==> src/rtl/dct_row_feeder.sv <==
// Ping-pong row buffer feeding one DCT array row: even (sum) pass, then odd (difference) pass.
// Optional JPEG level shift at write time when DCT_FEEDER_LEVEL_SHIFT_EN is defined.
module dct_row_feeder #(
    parameter int DATA_WIDTH = 8,
    parameter int N          = 8
) (
    input  logic                  clk,
    input  logic                  rst_n,
    input  logic [DATA_WIDTH-1:0] in_data,
    input  logic                  in_valid,
    output logic                  in_ready,
    output logic [DATA_WIDTH-1:0] x,
    output logic                  sumDiffSel,
    output logic                  load,
    output logic                  active,
    output logic [15:0]           rows_done
);

    localparam int IW = (N > 2) ? $clog2(N) : 1;
    localparam logic [IW-1:0] LAST = IW'(N - 1);

    typedef enum logic [1:0] {
        IDLE = 2'd0,
        EVEN = 2'd1,
        ODD  = 2'd2
    } state_t;

    logic [DATA_WIDTH-1:0] mem_q [2][N];
    logic [1:0]            full_q, full_d;
    logic                  wr_bank_q;
    logic [IW-1:0]         wr_idx_q;
    logic                  rd_bank_q, rd_bank_d;
    logic [IW-1:0]         s_q, s_d;
    state_t                state_q, state_d;

    logic [DATA_WIDTH-1:0] x_q;
    logic                  sds_q;
    logic                  load_q;
    logic                  active_q;
    logic [15:0]           rows_done_q;

    logic                  wr_fire;
    logic                  wr_last;
    logic                  rd_done;
    logic [DATA_WIDTH-1:0] wr_data;
    logic [IW-1:0]         rd_idx;
    logic [DATA_WIDTH-1:0] rd_sample;

    // Butterfly order: even slots walk up from 0, odd slots walk down from N-1.
    function automatic logic [IW-1:0] slot_idx(input logic [IW-1:0] s);
        if (s[0]) begin
            slot_idx = LAST - (s >> 1);
        end else begin
            slot_idx = s >> 1;
        end
    endfunction

    assign in_ready = !full_q[wr_bank_q];
    assign wr_fire  = in_valid && in_ready;
    assign wr_last  = wr_fire && (wr_idx_q == LAST);
    assign rd_done  = (state_q == ODD) && (s_q == LAST);

`ifdef DCT_FEEDER_LEVEL_SHIFT_EN
    localparam logic [DATA_WIDTH-1:0] HALF = {1'b1, {(DATA_WIDTH-1){1'b0}}};
    assign wr_data = in_data - HALF;
`else
    assign wr_data = in_data;
`endif

    // Next-state uses full_d so a row completing this cycle starts EVEN on the very next cycle.
    always_comb begin
        full_d    = full_q;
        state_d   = state_q;
        s_d       = s_q;
        rd_bank_d = rd_bank_q;
        if (rd_done) begin
            full_d[rd_bank_q] = 1'b0;
        end
        if (wr_last) begin
            full_d[wr_bank_q] = 1'b1;
        end
        unique case (state_q)
            IDLE: begin
                if (full_d[rd_bank_q]) begin
                    state_d = EVEN;
                    s_d     = '0;
                end
            end
            EVEN: begin
                if (s_q == LAST) begin
                    state_d = ODD;
                    s_d     = '0;
                end else begin
                    s_d = s_q + 1'b1;
                end
            end
            ODD: begin
                if (s_q == LAST) begin
                    rd_bank_d = ~rd_bank_q;
                    s_d       = '0;
                    state_d   = full_d[~rd_bank_q] ? EVEN : IDLE;
                end else begin
                    s_d = s_q + 1'b1;
                end
            end
            default: begin
                state_d = IDLE;
                s_d     = '0;
            end
        endcase
    end

    assign rd_idx    = slot_idx(s_d);
    assign rd_sample = mem_q[rd_bank_d][rd_idx];

    always_ff @(posedge clk) begin
        if (wr_fire) begin
            mem_q[wr_bank_q][wr_idx_q] <= wr_data;
        end
    end

    always_ff @(posedge clk or negedge rst_n) begin
        if (!rst_n) begin
            full_q      <= '0;
            wr_bank_q   <= 1'b0;
            wr_idx_q    <= '0;
            rd_bank_q   <= 1'b0;
            s_q         <= '0;
            state_q     <= IDLE;
            x_q         <= '0;
            sds_q       <= 1'b0;
            load_q      <= 1'b0;
            active_q    <= 1'b0;
            rows_done_q <= '0;
        end else begin
            full_q    <= full_d;
            rd_bank_q <= rd_bank_d;
            s_q       <= s_d;
            state_q   <= state_d;
            if (wr_fire) begin
                wr_idx_q <= wr_last ? '0 : wr_idx_q + 1'b1;
                if (wr_last) begin
                    wr_bank_q <= ~wr_bank_q;
                end
            end
            if (rd_done) begin
                rows_done_q <= rows_done_q + 16'd1;
            end
            active_q <= (state_d != IDLE);
            sds_q    <= (state_d == EVEN);
            load_q   <= (state_d != IDLE) && (s_d == '0);
            x_q      <= (state_d != IDLE) ? rd_sample : '0;
        end
    end

    assign x          = x_q;
    assign sumDiffSel = sds_q;
    assign load       = load_q;
    assign active     = active_q;
    assign rows_done  = rows_done_q;

endmodule
==> config.mk <==
export PLATFORM = asap7
export DESIGN_NAME = dct_row_feeder
export DESIGN_NICKNAME = d
export VERILOG_FILES = /design/src/rtl/dct_row_feeder.sv
export SDC_FILE = /design/constraint.sdc
export NUM_CORES = 1
export LEC_CHECK = 0
export BUFFER_PORTS_ARGS = -buffer_cell BUFx2_ASAP7_75t_R
export CORE_MARGIN = 0.5
export CORE_UTILIZATION = 55
export CORNER = BC
export CTS_CLUSTER_SIZE = 30
export DETAILED_ROUTE_END_ITERATION = 16
export PLACE_DENSITY = 0.8
export SYNTH_ARGS = -nofsm -noshare
export SYNTH_HDL_FRONTEND = slang
export SYNTH_SLANG_ARGS = --single-unit
==> constraint.sdc <==
# times in ps, capacitances in fF
create_clock -name clk -period 1060 [get_ports clk]
set_clock_uncertainty 15 [all_clocks]
set_input_delay 53 -clock clk [delete_from_list [all_inputs] [get_ports clk]]
set_output_delay 53 -clock clk [all_outputs]
set_load 2 [all_outputs]
==> asap7_excerpts/config.mk <==
# From asap7/config.mk (excerpt)
# A value set with ?= is a default, which the design's own settings replace.
export DONT_USE_CELLS          = *x1p*_ASAP7* *xp*_ASAP7*
export DONT_USE_CELLS          += SDF* ICG*
export IO_PLACER_H             ?= M4
export IO_PLACER_V             ?= M5
export PLACE_DENSITY ?= 0.60
export MIN_ROUTING_LAYER       ?= M2
export MIN_CLK_ROUTING_LAYER   ?= M4
export MAX_ROUTING_LAYER       ?= M7
==> asap7_excerpts/tech.lef <==
# From asap7/lef/asap7_tech_1x_201209.lef (excerpt)
LAYER M2
  TYPE ROUTING ;
  DIRECTION HORIZONTAL ;
  WIDTH 0.018 ;
  PITCH 0.045 0.036 ;
END M2
LAYER M3
  TYPE ROUTING ;
  DIRECTION VERTICAL ;
  PITCH 0.036 ;
  WIDTH 0.018 ;
END M3
LAYER M4
  TYPE ROUTING ;
  DIRECTION HORIZONTAL ;
  PITCH 0.048 ;
  WIDTH 0.024 ;
END M4
LAYER M5
  TYPE ROUTING ;
  DIRECTION VERTICAL ;
  PITCH 0.048 ;
  WIDTH 0.024 ;
END M5
LAYER M6
  TYPE ROUTING ;
  DIRECTION HORIZONTAL ;
  PITCH 0.064 ;
  WIDTH 0.032 ;
END M6
LAYER M7
  TYPE ROUTING ;
  DIRECTION VERTICAL ;
  PITCH 0.064 ;
  WIDTH 0.032 ;
  TYPE ROUTING ;
  DIRECTION VERTICAL ;
END M7
# From asap7/lef/asap7sc7p5t_28_R_1x_220121a.lef (excerpt)
SITE asap7sc7p5t
  CLASS CORE ;
  SIZE 0.054 BY 0.270 ;
END asap7sc7p5t
==> asap7_excerpts/setRC.tcl <==
# From asap7/setRC.tcl (excerpt)
# Resistance in kohm and capacitance in fF, per um of wire. Final timing uses extracted values instead.
set_layer_rc -layer M2 -resistance 4.62311E-02 -capacitance 1.84542E-01
set_layer_rc -layer M3 -resistance 3.63251E-02 -capacitance 1.53955E-01
set_layer_rc -layer M4 -resistance 2.03083E-02 -capacitance 1.89434E-01
set_layer_rc -layer M5 -resistance 1.93005E-02 -capacitance 1.71593E-01
set_layer_rc -layer M6 -resistance 1.18619E-02 -capacitance 1.76146E-01
set_layer_rc -layer M7 -resistance 1.25311E-02 -capacitance 1.47030E-01
set_wire_rc -signal -resistance 3.23151E-02 -capacitance 1.73323E-01
set_wire_rc -clock -resistance 5.13971E-02 -capacitance 1.44549E-01
==> asap7_excerpts/cells.lib <==
/* An excerpt, not the whole library; the values are those that the flow read. It holds, for a
   selection of cell families, the type with the most instances after synthesis of run 1. Some cells
   of the worst setup path after layout of run 1 are included. Delay tables are given for some arcs
   of that path, cut to the rows and columns near its slews and loads. Of an arc's conditions, only
   those that set its delay on the path are kept. All files have the units and conditions of the
   first. Other cells, attributes and tables are omitted. */
/* asap7/lib/NLDM/asap7sc7p5t_AO_RVT_FF_nldm_211120.lib.gz */
library (asap7sc7p5t_AO_RVT_FF_nldm_211120) {
  delay_model : table_lookup;
  capacitive_load_unit (1,ff);
  leakage_power_unit : "1pW";
  time_unit : "1ps";
  voltage_unit : "1V";
  input_threshold_pct_fall : 50;
  input_threshold_pct_rise : 50;
  nom_temperature : 0;
  nom_voltage : 0.77;
  output_threshold_pct_fall : 50;
  output_threshold_pct_rise : 50;
  slew_lower_threshold_pct_fall : 10;
  slew_lower_threshold_pct_rise : 10;
  slew_upper_threshold_pct_fall : 90;
  slew_upper_threshold_pct_rise : 90;
  operating_conditions (PVT_0P77V_0C) {
    process : 1;
    temperature : 0;
    voltage : 0.77;
  }
  lu_table_template (delay_template_7x7_x1) {
    variable_1 : input_net_transition;
    variable_2 : total_output_net_capacitance;
  }
  cell (AO21x1_ASAP7_75t_R) {
    area : 0.08748;
    leakage_power () {
      value : 82.0151;
    }
    pin (Y) {
      direction : output;
      function : "(A1 * A2) + (B)";
      max_capacitance : 46.08;
    }
    pin (A1) {
      direction : input;
      capacitance : 0.620008;
    }
    pin (A2) {
      direction : input;
      capacitance : 0.634173;
    }
    pin (B) {
      direction : input;
      capacitance : 0.634463;
    }
  }
  cell (AOI211x1_ASAP7_75t_R) {
    area : 0.17496;
    pin (Y) {
      direction : output;
      function : "(!A1 * !B * !C) + (!A2 * !B * !C)";
      max_capacitance : 46.08;
      timing () {
        related_pin : "B";
        timing_sense : negative_unate;
        timing_type : combinational;
        when : "(!A1 * A2 * !C)";
        cell_rise (delay_template_7x7_x1) {
          index_1 ("10, 20");
          index_2 ("0.72, 1.44");
          values ( \
            "10.4852, 13.2972", \
            "12.3582, 15.5187" \
          );
        }
      }
    }
    pin (A1) {
      direction : input;
      capacitance : 0.91577;
    }
    pin (A2) {
      direction : input;
      capacitance : 0.997;
    }
    pin (B) {
      direction : input;
      capacitance : 0.975073;
    }
    pin (C) {
      direction : input;
      capacitance : 1.05968;
    }
  }
}
/* asap7/lib/NLDM/asap7sc7p5t_INVBUF_RVT_FF_nldm_220122.lib.gz */
library (asap7sc7p5t_INVBUF_RVT_FF_nldm_211120) {
  lu_table_template (delay_template_7x7_x1) {
    variable_1 : input_net_transition;
    variable_2 : total_output_net_capacitance;
  }
  cell (INVx4_ASAP7_75t_R) {
    area : 0.08748;
    pin (Y) {
      direction : output;
      function : "!A";
      max_capacitance : 184.32;
      timing () {
        related_pin : "A";
        timing_sense : negative_unate;
        timing_type : combinational;
        cell_fall (delay_template_7x7_x1) {
          index_1 ("40, 80, 160");
          index_2 ("11.52, 23.04");
          values ( \
            "18.5092, 27.2137", \
            "23.7121, 35.4565", \
            "30.1492, 45.7458" \
          );
        }
      }
    }
    pin (A) {
      direction : input;
      capacitance : 2.5933;
    }
  }
}
/* asap7/lib/NLDM/asap7sc7p5t_SIMPLE_RVT_FF_nldm_211120.lib.gz */
library (asap7sc7p5t_SIMPLE_RVT_FF_nldm_250407) {
  lu_table_template (delay_template_7x7) {
    variable_1 : input_net_transition;
    variable_2 : total_output_net_capacitance;
  }
  cell (AND3x1_ASAP7_75t_R) {
    area : 0.08748;
    pin (Y) {
      direction : output;
      function : "(A * B * C)";
      max_capacitance : 46.08;
      timing () {
        related_pin : "C";
        timing_sense : positive_unate;
        timing_type : combinational;
        cell_fall (delay_template_7x7) {
          index_1 ("80, 160");
          index_2 ("0.72, 1.44");
          values ( \
            "25.5281, 27.711", \
            "33.1798, 35.5966" \
          );
        }
      }
    }
    pin (A) {
      direction : input;
      capacitance : 0.653322;
    }
    pin (B) {
      direction : input;
      capacitance : 0.612447;
    }
    pin (C) {
      direction : input;
      capacitance : 0.645417;
    }
  }
  cell (NAND2x1_ASAP7_75t_R) {
    area : 0.08748;
    cell_leakage_power : 73.0228;
    leakage_power () {
      value : 73.0228;
    }
    pin (Y) {
      direction : output;
      function : "(!A) + (!B)";
      max_capacitance : 46.08;
    }
    pin (A) {
      direction : input;
      capacitance : 1.07898;
    }
    pin (B) {
      direction : input;
      capacitance : 1.08055;
    }
  }
  cell (OR4x1_ASAP7_75t_R) {
    area : 0.10206;
    pin (Y) {
      direction : output;
      function : "(A) + (B) + (C) + (D)";
      max_capacitance : 46.08;
      timing () {
        related_pin : "D";
        timing_sense : positive_unate;
        timing_type : combinational;
        cell_fall (delay_template_7x7) {
          index_1 ("5, 10");
          index_2 ("1.44, 2.88, 5.76");
          values ( \
            "28.3551, 33.0621, 40.9857", \
            "29.148, 33.85, 41.7729" \
          );
        }
      }
    }
    pin (A) {
      direction : input;
      capacitance : 0.65693;
    }
    pin (B) {
      direction : input;
      capacitance : 0.613645;
    }
    pin (C) {
      direction : input;
      capacitance : 0.612334;
    }
    pin (D) {
      direction : input;
      capacitance : 0.630443;
    }
  }
  cell (XNOR2x1_ASAP7_75t_R) {
    area : 0.17496;
    pin (Y) {
      direction : output;
      function : "(A * B) + (!A * !B)";
      max_capacitance : 46.08;
      timing () {
        related_pin : "A";
        timing_sense : positive_unate;
        timing_type : combinational;
        when : "B";
        cell_fall (delay_template_7x7) {
          index_1 ("20, 40, 80");
          index_2 ("23.04, 46.08");
          values ( \
            "61.912, 107.66", \
            "66.0301, 111.758", \
            "71.6387, 117.391" \
          );
        }
      }
    }
    pin (A) {
      direction : input;
      capacitance : 1.68122;
    }
    pin (B) {
      direction : input;
      capacitance : 1.69924;
    }
  }
}
/* asap7/lib/NLDM/asap7sc7p5t_SEQ_RVT_FF_nldm_220123.lib */
library (asap7sc7p5t_SEQ_RVT_FF_nldm_220123) {
  lu_table_template (delay_template_7x7) {
    variable_1 : input_net_transition;
    variable_2 : total_output_net_capacitance;
  }
  cell (DFFASRHQNx1_ASAP7_75t_R) {
    area : 0.37908;
    pin (QN) {
      direction : output;
      function : "IQN";
      max_capacitance : 46.08;
      timing () {
        related_pin : "CLK";
        timing_sense : non_unate;
        timing_type : rising_edge;
        cell_fall (delay_template_7x7) {
          index_1 ("10, 20, 40");
          index_2 ("2.88, 5.76, 11.52");
          values ( \
            "48.2945, 57.9249, 73.4601", \
            "51.0991, 60.73, 76.2625", \
            "55.2367, 64.8754, 80.4174" \
          );
        }
      }
    }
    pin (CLK) {
      direction : input;
      capacitance : 0.503152;
    }
    pin (D) {
      direction : input;
      capacitance : 0.623429;
    }
    pin (RESETN) {
      direction : input;
      capacitance : 0.802909;
    }
    pin (SETN) {
      direction : input;
      capacitance : 1.16446;
    }
    ff (IQN,IQNN) {
      clear : "!SETN";
      clocked_on : "CLK";
      next_state : "!D";
      preset : "!RESETN";
    }
  }
  cell (DFFHQNx1_ASAP7_75t_R) {
    area : 0.2916;
    leakage_power () {
      value : 150.698;
    }
    pin (QN) {
      direction : output;
      function : "IQN";
      max_capacitance : 46.08;
    }
    pin (CLK) {
      direction : input;
      capacitance : 0.52201;
    }
    pin (D) {
      direction : input;
      capacitance : 0.62135;
    }
    ff (IQN,IQNN) {
      clocked_on : "CLK";
      next_state : "!D";
    }
  }
}
# The excerpt's cells in the synthesized netlist of run 1
# lib_cell count total_area_um2
set synth_cell_usage {}
lappend synth_cell_usage {DFFHQNx1 128 37.325}
lappend synth_cell_usage {AO21x1 94 8.223}
lappend synth_cell_usage {NAND2x1 85 7.436}
lappend synth_cell_usage {AND3x1 44 3.849}
lappend synth_cell_usage {DFFASRHQNx1 38 14.405}
lappend synth_cell_usage {OR4x1 23 2.347}
lappend synth_cell_usage {AOI211x1 5 0.875}
lappend synth_cell_usage {XNOR2x1 1 0.175}
lappend synth_cell_usage {INVx4 1 0.087}
lappend synth_cell_usage {{types not in the excerpt (29)} 414 38.229}
lappend synth_cell_usage {total 833 112.951}

# Slew, load and delay along the final worst setup path of run 1
# Loads are pin plus wire capacitance. Wire resistance can move a delay away from a plain table lookup.
dict set report layout_launch {
  path_kind {flip-flop to flip-flop}
  launch_clock_arrival_ps 62.1
}
# lib_cell pins edges input_wire_delay_ps input_transition_ps load_cap_fF arc_delay_ps out_arrival_ps
set layout_arcs {}
lappend layout_arcs {DFFASRHQNx1 CLK->QN rise->fall 0.0 12.7 4.86 55.6 117.7}
lappend layout_arcs {OR2x2 A->Y fall->fall 0.2 38.3 2.46 24.9 142.7}
lappend layout_arcs {OR4x1 C->Y fall->fall 0.1 11.3 19.74 70.9 213.8}
lappend layout_arcs {AO32x2 A2->Y fall->fall 2.3 112.1 4.73 50.3 266.4}
lappend layout_arcs {AOI21x1 A1->Y fall->rise 0.7 21.3 11.42 37.0 304.1}
lappend layout_arcs {INVx4 A->Y rise->fall 2.8 74.5 16.15 26.7 333.6}
lappend layout_arcs {XNOR2x1 A->Y fall->fall 0.9 39.3 23.57 64.7 399.1}
lappend layout_arcs {AND3x1 C->Y fall->fall 5.2 116.8 0.80 29.3 433.7}
lappend layout_arcs {OR4x1 D->Y fall->fall 0.1 9.0 2.07 30.8 464.5}
lappend layout_arcs {AO22x1 B1->Y fall->fall 0.6 17.6 2.08 25.6 490.8}
lappend layout_arcs {AOI211x1 B->Y fall->rise 0.5 16.0 1.27 13.9 505.2}
dict set report layout_path_end {
  arrival_ps 505.4
  required_ps 1092.2
  setup_slack_ps 586.8
}

==> flow_metrics.env, run 1 <==
export IMPL_groute_usage_overall_pct=11.5
export IMPL_grt_overflow_total=0
export IMPL_area_growth_syn_to_layout_pct=9.66
export IMPL_min_path_type="in -> async"
export IMPL_core_um2=200
export IMPL_grt_pass1_vias=6529
export IMPL_io_pins=39
export IMPL_final_period_utilization_pct=44.6
export IMPL_synth_commonest_cells="DFFHQNx1, AO21x1, NAND2x1"
export IMPL_crit_slowest_cell="OR4x1"
export IMPL_setup_viol=0
export IMPL_power_density_mw_per_mm2=10800
export IMPL_rows=52
export IMPL_report_final_slew_viol_count=0
export IMPL_power_leakage_nw=74.6
export IMPL_die_w_um=15.3
export IMPL_drive_gt1_share_pct=29.7
export IMPL_fin_area_um2=124
export IMPL_fin_tns_setup_ps=0
export IMPL_syn_inst=833
export IMPL_final_nets=892
export IMPL_grt_pass1_wl_um=3360
export IMPL_firstDrtPassIters=4
export IMPL_drt_iter0_drc=248
export IMPL_path_cells="OR2x2, OR4x1, AO32x2, AOI21x1, INVx4, XNOR2x1, AND3x1, OR4x1, AO22x1, AOI211x1"
export IMPL_ys_seq_elements=166
export IMPL_holdWs_ps=1.53
export IMPL_clk_latency_ps=64
export IMPL_synth_area_leaders="DFFHQNx1, DFFASRHQNx1, OA21x2"
export IMPL_finalHoldViolations=0
export IMPL_synth_async_reset_ratio_pct=22.9
export IMPL_vdd_ir_drop_max_mv=4.38
export IMPL_fmax_mhz=2110
export IMPL_io_buffers=38
export IMPL_ctsResizeCount=0
export IMPL_crit_type="reg -> reg"
export IMPL_totalWireLength_um=2140
export IMPL_synthFlopType="DFFHQNx1"
export IMPL_viasPerCell=7.49
export IMPL_cap_violations=0
export IMPL_cts_made_buffers=17
export IMPL_synth_top_area_share_pct=33.0
export IMPL_rsz0062_at_grt="no"
export IMPL_synth_warnings=1
export IMPL_post_dp_hpwl_um=1400
export IMPL_slew_limit_headroom_pct=53.3
export IMPL_cts_buffer_depth=2
export IMPL_die_y_um=15.3
export IMPL_worstMarginPinSlew_ps=149
export IMPL_cts_htree_levels=4
export IMPL_syn_avg_cell_area_um2=0.136
export IMPL_grt_max_degree=63
export IMPL_die_area_um2=235
export IMPL_cts_hold_buf=1
export IMPL_switchingPower_w=0.000470
export IMPL_wl_per_cell_um=2.15
export IMPL_combPwrFrac_pct=45.6
export IMPL_vias=7465
export IMPL_cpPeakStageDelay_ps=71
export IMPL_dpl_cell_area_um2=117
export IMPL_power_frac_seq_pct=35.4
export IMPL_tritoncts="done"
export IMPL_n_antenna_cell=0
export IMPL_cp_max_fo=26
export IMPL_endpoint_kind="flop"
export IMPL_initial_core_util_pct=56.4
export IMPL_post_cts_repair_setup_buffers=0
export IMPL_start_kind="flop"
export IMPL_yosysMostFrequentCell="DFFHQNx1"
export IMPL_ys_types=38
export IMPL_synth_area_um2=113
export IMPL_ys_seq_area_share_pct=45.8
export IMPL_cp_arrival_ps=505
export IMPL_netlist_top_cell_by_area="DFFHQNx1"
export IMPL_netSwitchingFraction_pct=35.0
export IMPL_power_internal_w=0.000873
export IMPL_pre_cts_ws_ps=596
export IMPL_drtAntennaViolNets=0
export IMPL_clk_pin_slew_ps=13
export IMPL_fin_crit_ps=473
export IMPL_cts_sinks=166
export IMPL_crit_required_ps=1092
export IMPL_status="finished clean"
export IMPL_finalWorstSetupSlack_ps=587
export IMPL_cp_common_cell="OR4x1"
export IMPL_clkPwrFrac_pct=19.0
export IMPL_clk_root_buffer_cell="BUFx4"
export IMPL_globalplace_congestion=0.567
export IMPL_drc=0
worst max-delay path: cells and delay by family, from the launching register on:
family | cells | cell delay [ps]
XOR/XNOR | 1 | 65
AO/OA/AOI/OAI | 4 | 127
buffers and inverters | 1 | 27
flip-flops | 1 | 56
AND/OR/NAND/NOR | 4 | 156
worst paths after layout:
kind	cells past startpoint	from	endpoint	slack (ps)
worst max register to register	10	wr_idx_q[2]	x[1]	587
worst min-delay path	2	rst_n	wr_idx_q[1]	2
max in group asynchronous	2	rst_n	x[3]	989
worst min register to register	2	mem_q[1][37]	mem_q[1][37]	30
worst max-delay path	10	wr_idx_q[2]	x[1]	587
min in group clk	2	in_data[3]	mem_q[0][51]	6
stage by stage:
stage	std cells	utilization, %	total power (W)
after floorplan	870	-	0.00102
after global placement	964	58.3	0.00108
after detailed placement	965	58.5	0.00109
after CTS	997	61.9	0.00134
after global routing	997	61.9	0.00138
final	997	61.9	0.00134
per-layer routing:
| metal | vias up | global-route usage, % | wire (um) |
|---|---|---|---|
| M7 | - | 0 | 0 |
| M6 | 0 | 0 | 2 |
| M5 | 2 | 2.43 | 30 |
| M4 | 40 | 2.40 | 204 |
| M3 | 454 | 22.3 | 1030 |
| M2 | 4098 | 29.2 | 868 |
| M1 | 2871 | - | - |
cells in the final DEF, fill, tap and decap left out, drive strengths merged, types with 2 or more instances in the layout:
master	netlist	routed
OAI21	10	10
BUF	50	66
OA22	5	5
AO221	4	4
AOI211	5	5
AND3	44	44
XNOR2	16	16
DFFHQN	128	128
XOR2	2	2
NAND2	85	85
NOR2	69	69
AND2	62	62
OR4	23	23
AO21	94	94
OR5	2	2
AO22	3	3
OR2	9	9
OR3	24	24
DFFASRHQN	38	38
AND4	3	3
AOI21	4	4
TIEHI	1	38
AND5	2	2
CKINVDC	0	2
AO31	2	2
INV	48	53
AO32	5	5
OA211	9	9
OA21	83	83
kinds of logic (layout without fill, tap and decap cells):
group | after synthesis | after routing | share of synthesized area [%]
other | 1 | 38 | 0.0387
buffers and inverters | 98 | 121 | 5.28
AO/OA/AOI/OAI | 226 | 226 | 20.7
XOR/XNOR | 18 | 18 | 2.57
flip-flops | 166 | 166 | 45.8
AND/OR/NAND/NOR | 324 | 324 | 25.6
power groups by stage:
stage,logic (W),clock network [W],registers [W]
after global routing,0.000634,0.000262,0.000481
after floorplan,0.000552,0,0.000470
after CTS,0.000607,0.000256,0.000475
after detailed placement,0.000605,0,0.000482
after global placement,0.000594,0,0.000482
final,0.000612,0.000255,0.000476
flip-flops by register name, summed over array words and instances, names as in the netlist:
register,count
wr_idx_q,3
active,1
s_q,3
x,8
mem_q,128
load,1
rows_done,16
full_q,2
rd_bank_q,1
state_q,2
wr_bank_q,1
area by class of cell:
cell class	count	area (um2)
clock buffer	24	5.58
clock inverter	7	1.20
fill	1007	76.3
inverter	48	2.16
multi-input combinational	568	55.2
sequential	166	51.7
tap	104	3.03
tie	38	1.66
timing repair buffer	42	3.28
Note: power is estimated with default switching activity, not from simulation.
==> run 2: changes to the inputs <==
==> constraint.sdc (replaced) <==
# times in ps, capacitances in fF
create_clock -name clk -period 440 [get_ports clk]
set_clock_uncertainty 15 [all_clocks]
set_input_delay 22 -clock clk [delete_from_list [all_inputs] [get_ports clk]]
set_output_delay 22 -clock clk [all_outputs]
set_load 2 [all_outputs]
==> run 2 against run 1 <==
Setup slack got worse by 550 ps. Sequential share of layout area fell by 0.31 points. Global-route usage up 0.16 points. Power up 130%. Sequential power grew 140%. Utilization up 0.47 points.
==> flow_metrics.env, run 2 (same netlist as run 1, synthesis figures left out) <==
export IMPL_clk_latency_ps=64
export IMPL_cts_htree_levels=4
export IMPL_report_final_slew_viol_count=0
export IMPL_fmax_mhz=2480
export IMPL_crit_required_ps=473
export IMPL_netSwitchingFraction_pct=35.2
export IMPL_drt_iter0_drc=186
export IMPL_io_pins=39
export IMPL_cts_sinks=166
export IMPL_firstDrtPassIters=4
export IMPL_endpoint_kind="flop"
export IMPL_globalplace_congestion=0.585
export IMPL_drive_gt1_share_pct=31.8
export IMPL_grt_overflow_total=0
export IMPL_final_nets=919
export IMPL_vdd_ir_drop_max_mv=7.38
export IMPL_grt_max_degree=39
export IMPL_die_area_um2=235
export IMPL_area_growth_syn_to_layout_pct=10.5
export IMPL_rows=52
export IMPL_groute_usage_overall_pct=11.7
export IMPL_start_kind="flop"
export IMPL_power_leakage_nw=75.1
export IMPL_totalWireLength_um=2170
export IMPL_final_period_utilization_pct=91.7
export IMPL_power_density_mw_per_mm2=25300
export IMPL_finalWorstSetupSlack_ps=36.7
export IMPL_clk_pin_slew_ps=14
export IMPL_layout_commonest_cell="DFFHQNx1"
export IMPL_worstMarginPinSlew_ps=150
export IMPL_clk_root_buffer_cell="BUFx4"
export IMPL_cts_made_buffers=17
export IMPL_power_internal_w=0.00205
export IMPL_fin_crit_ps=403
export IMPL_combPwrFrac_pct=46.3
export IMPL_post_dp_hpwl_um=1450
export IMPL_power_frac_seq_pct=36.3
export IMPL_tritoncts="done"
export IMPL_cp_arrival_ps=436
export IMPL_clkPwrFrac_pct=17.5
export IMPL_cts_buffer_depth=2
export IMPL_slew_limit_headroom_pct=53.1
export IMPL_grt_pass1_wl_um=3410
export IMPL_switchingPower_w=0.00111
export IMPL_cap_violations=0
export IMPL_grt_pass1_vias=6686
export IMPL_pre_cts_ws_ps=48.0
export IMPL_fin_tns_setup_ps=0
export IMPL_wl_per_cell_um=2.11
export IMPL_m4_length_um=255
export IMPL_post_cts_repair_setup_buffers=0
export IMPL_largest_reg_flops=128
export IMPL_vias=7667
export IMPL_rsz0062_at_grt="no"
export IMPL_final_cell_mix="DFFHQNx1, AO21x1, NAND2x1, OA21x2, NOR2x1"
export IMPL_drc=0
export IMPL_m3_length_um=1070
export IMPL_ctsResizeCount=0
export IMPL_setup_viol=0
export IMPL_n_antenna_cell=0
export IMPL_drtAntennaViolNets=0
export IMPL_die_y_um=15.3
export IMPL_cp_max_fo=26
export IMPL_crit_type="reg -> reg"
export IMPL_viasPerCell=7.48
export IMPL_initial_core_util_pct=56.4
export IMPL_status="finished clean"
export IMPL_min_path_type="in -> reg"
export IMPL_cts_hold_buf=23
export IMPL_core_um2=200
export IMPL_dpl_cell_area_um2=117
export IMPL_top_register="mem_q"
export IMPL_power_total_w=0.00316
export IMPL_drt_m2_wl_um=810
export IMPL_die_w_um=15.3
export IMPL_finalHoldViolations=0
export IMPL_io_buffers=38
export IMPL_fin_area_um2=125
[run 2: cell types whose count changed in the layout (fill, tap and decap cells not counted), moves of 2 or more]
| cell | change |
|---|---|
| BUFx24 | -2 |
| INVx3 | +3 |
| BUFx3 | +3 |
| INVx6 | -2 |
| BUFx2 | +27 |
| BUFx4f | -2 |
[run 2: path summary, 6_finish.rpt]
path,from,slack (ps),end,cells after the start
worst min register to register,mem_q[1][43],30,mem_q[1][43],2
worst max register to register,wr_idx_q[2],37,x[0],10
worst min-delay path,in_data[5],1,mem_q[0][53],4
max in group asynchronous,rst_n,365,x[4],5
worst max-delay path,wr_idx_q[2],37,x[0],10
min in group asynchronous,rst_n,4,wr_bank_q,5
[run 2: stage by stage]
| step | util [%] | cells | hold WS [ps] |
|---|---|---|---|
| global placement | 58.5 | 968 | 29.4 |
| detailed placement | 58.5 | 968 | 29.2 |
| global route | 62.3 | 1025 | 0.775 |
| CTS | 62.3 | 1023 | 1.00 |
| floorplan | - | 870 | -9.90 |
| finish | 62.3 | 1025 | 1.30 |
[run 2: power groups by stage]
stage | clock, W | sequential, W | combinational [W]
2_1_floorplan | 0 | 0.00113 | 0.00133
3_3_place_gp | 0 | 0.00116 | 0.00142
3_5_place_dp | 0 | 0.00116 | 0.00144
4_1_cts | 0.000553 | 0.00114 | 0.00145
5_1_grt | 0.000569 | 0.00116 | 0.00152
6_report | 0.000552 | 0.00114 | 0.00146
[run 2: metal layers]
metal / vias up / GRT usage (%)
M6: 0 / 0
M4: 41 / 2.65
M2: 4173 / 29.2
M5: 2 / 2.33
M7: - / 0
M1: 2925 / -
M3: 526 / 22.9
[run 2: area by class of cell]
type	count	area (um2)
Fill cell	980	75.4
Clock buffer	24	4.93
Inverter	48	2.16
Multi-Input combinational cell	568	55.2
Tap cell	104	3.03
Tie cell	38	1.66
Sequential cell	166	51.7
Timing Repair Buffer	69	5.18
Clock inverter	8	0.889
[run 2: critical path: stages, from the launching register on]
cell	delay (ps)
DFFASRHQNx1	56
OR2x2	25
OR4x1	29
AO32x2	33
AOI21x1	35
INVx4	25
XNOR2x1	61
OR3x1	37
OA211x2	27
OAI21x1	10
AND4x2	25
==> run 3: changes to the inputs <==
--- a/config.mk
+++ b/config.mk
@@ -6,12 +6,11 @@
 export NUM_CORES = 1
 export LEC_CHECK = 0
 export BUFFER_PORTS_ARGS = -buffer_cell BUFx2_ASAP7_75t_R
-export CORE_MARGIN = 0.5
 export CORE_UTILIZATION = 55
 export CORNER = BC
 export CTS_CLUSTER_SIZE = 30
 export DETAILED_ROUTE_END_ITERATION = 16
-export PLACE_DENSITY = 0.8
+export PLACE_DENSITY = 0.75
 export SYNTH_ARGS = -nofsm -noshare
 export SYNTH_HDL_FRONTEND = slang
 export SYNTH_SLANG_ARGS = --single-unit
==> run 3 against run 2 <==
Maximum frequency is 1.8% higher. Critical endpoint is now x[5]. Sequential cell count stayed put. Clock-buffer cell count down 1. Critical path depth is the same. First-iteration DRC count is 29% lower.
==> flow_metrics.env, run 3 (same netlist as run 1, synthesis figures left out) <==
export IMPL_start_kind="flop"
export IMPL_io_pins=39
export IMPL_cts_sinks=166
export IMPL_seqCellArea_um2=51.7
export IMPL_largest_reg_flops=128
export IMPL_fin_area_um2=124
export IMPL_multiInputGateArea_um2=55.2
export IMPL_totalWireLength_um=2230
export IMPL_drc=0
export IMPL_ctsResizeCount=0
export IMPL_holdWs_ps=1.02
export IMPL_drtAntennaViolNets=0
export IMPL_cp_arrival_ps=431
export IMPL_finalHoldViolations=0
export IMPL_rows=52
export IMPL_grt_pass1_vias=6785
export IMPL_area_growth_syn_to_layout_pct=10.1
export IMPL_dpl_cell_area_um2=117
export IMPL_viasPerCell=7.43
export IMPL_n_antenna_cell=0
export IMPL_power_leakage_nw=74.7
export IMPL_cts_htree_levels=4
export IMPL_crit_required_ps=475
export IMPL_core_um2=200
export IMPL_fmax_mhz=2520
export IMPL_cts_buffer_depth=2
export IMPL_cts_hold_buf=23
export IMPL_post_cts_repair_setup_buffers=0
export IMPL_grt_overflow_total=0
export IMPL_globalplace_congestion=0.569
export IMPL_worstSetupEndpoint="x[5]"
export IMPL_min_path_type="in -> reg"
export IMPL_grt_max_degree=62
export IMPL_grt_pass1_wl_um=3480
export IMPL_initial_core_util_pct=56.4
export IMPL_setup_viol=0
export IMPL_endpoint_kind="flop"
export IMPL_wl_per_cell_um=2.17
export IMPL_reg2reg_from="wr_idx_q[2]"
export IMPL_top_register="mem_q"
export IMPL_tritoncts="done"
export IMPL_crit_type="reg -> reg"
export IMPL_cts_made_buffers=17
export IMPL_fillers=1025
export IMPL_status="finished clean"
export IMPL_final_nets=921
export IMPL_vias=7626
export IMPL_die_w_um=16.3
export IMPL_clk_latency_ps=66
export IMPL_startpoint="wr_idx_q[2]"
export IMPL_post_dp_hpwl_um=1500
export IMPL_power_density_mw_per_mm2=25100
export IMPL_rsz0062_at_grt="no"
export IMPL_finalWorstSetupSlack_ps=43.7
export IMPL_clk_pin_slew_ps=12
export IMPL_die_area_um2=267
export IMPL_cp_max_fo=26
export IMPL_fin_crit_ps=396
export IMPL_final_cell_mix="DFFHQNx1, AO21x1, NAND2x1, OA21x2, NOR2x1"
export IMPL_vdd_ir_drop_max_mv=9.11
export IMPL_clk_root_buffer_cell="BUFx4"
export IMPL_fin_tns_setup_ps=0
export IMPL_firstDrtPassIters=4
export IMPL_reg2reg_depth=10
export IMPL_r2r_end="x[5]"
export IMPL_rrSetupSlack_ps=44
export IMPL_drt_iter0_drc=132
export IMPL_io_buffers=38
export IMPL_drive_gt1_share_pct=31.8
export IMPL_final_period_utilization_pct=90.1
export IMPL_die_y_um=16.3
export IMPL_pre_cts_ws_ps=50.8
export IMPL_report_final_slew_viol_count=0
export IMPL_worstMarginPinSlew_ps=176
export IMPL_groute_usage_overall_pct=10.2
export IMPL_layout_commonest_cell="DFFHQNx1"
export IMPL_slew_limit_headroom_pct=44.9
export IMPL_cap_violations=0
## run 3: how the worst min path moves through the flow
| stage | startpoint | endpoint | slack [ps] | depth (start not counted) |
|---|---|---|---|---|
| after detailed placement | mem_q[1][35] | mem_q[1][35] | 29 | 2 |
| final | in_data[3] | mem_q[0][3] | 1 | 4 |
| after floorplan | rst_n | active | -10 | 0 |
| after CTS | rst_n | rows_done[14] | 0.02 | 4 |
| after global routing | in_data[4] | mem_q[0][12] | 2 | 4 |
| after global placement | mem_q[1][36] | mem_q[1][36] | 29 | 2 |
## run 3: metrics by stage
step	std cells	power (W)	utilization (%)
final	1026	0.00312	62.1
after global routing	1026	0.00321	62.1
after CTS	1023	0.00311	62.0
after detailed placement	969	0.00260	58.6
after global placement	969	0.00258	58.6
after floorplan	870	0.00246	-
## run 3: where the power goes
part | switching, W | internal (W)
Combinational | 0.000700 | 0.000760
Sequential | 0.000181 | 0.000964
Clock | 0.000215 | 0.000305
## run 3: final cells by class
cell class                 count  area share, %
multi-input combinational    568           44.4
tie                           38           1.34
inverter                      48           1.74
timing repair buffer          71           4.29
tap                          104           2.44
sequential                   166           41.6
clock buffer                  23           3.74
clock inverter                 8          0.446
## run 3: layer usage
layer  GRT usage (%)  wire [um]  part of all wire, %  vias to the layer above
M1                 -          -                    -                     2928
M2              24.1        878                   39                     4237
M3              20.9       1100                   49                      429
M4              2.74        220                  9.9                       32
M5              2.11         28                  1.3                        0
M6                 0          0                    0                        0
M7                 0          0                    0                        -
## run 3: critical path: stages (launching register included)
cell and delay [ps]:
DFFASRHQNx1 56, OR2x2 26, OR4x1 30, AO32x2 33, AOI21x1 36, INVx4 25, XNOR2x1 55, AND3x1 29
OR4x1 26, AO22x1 22, AOI211x1 11
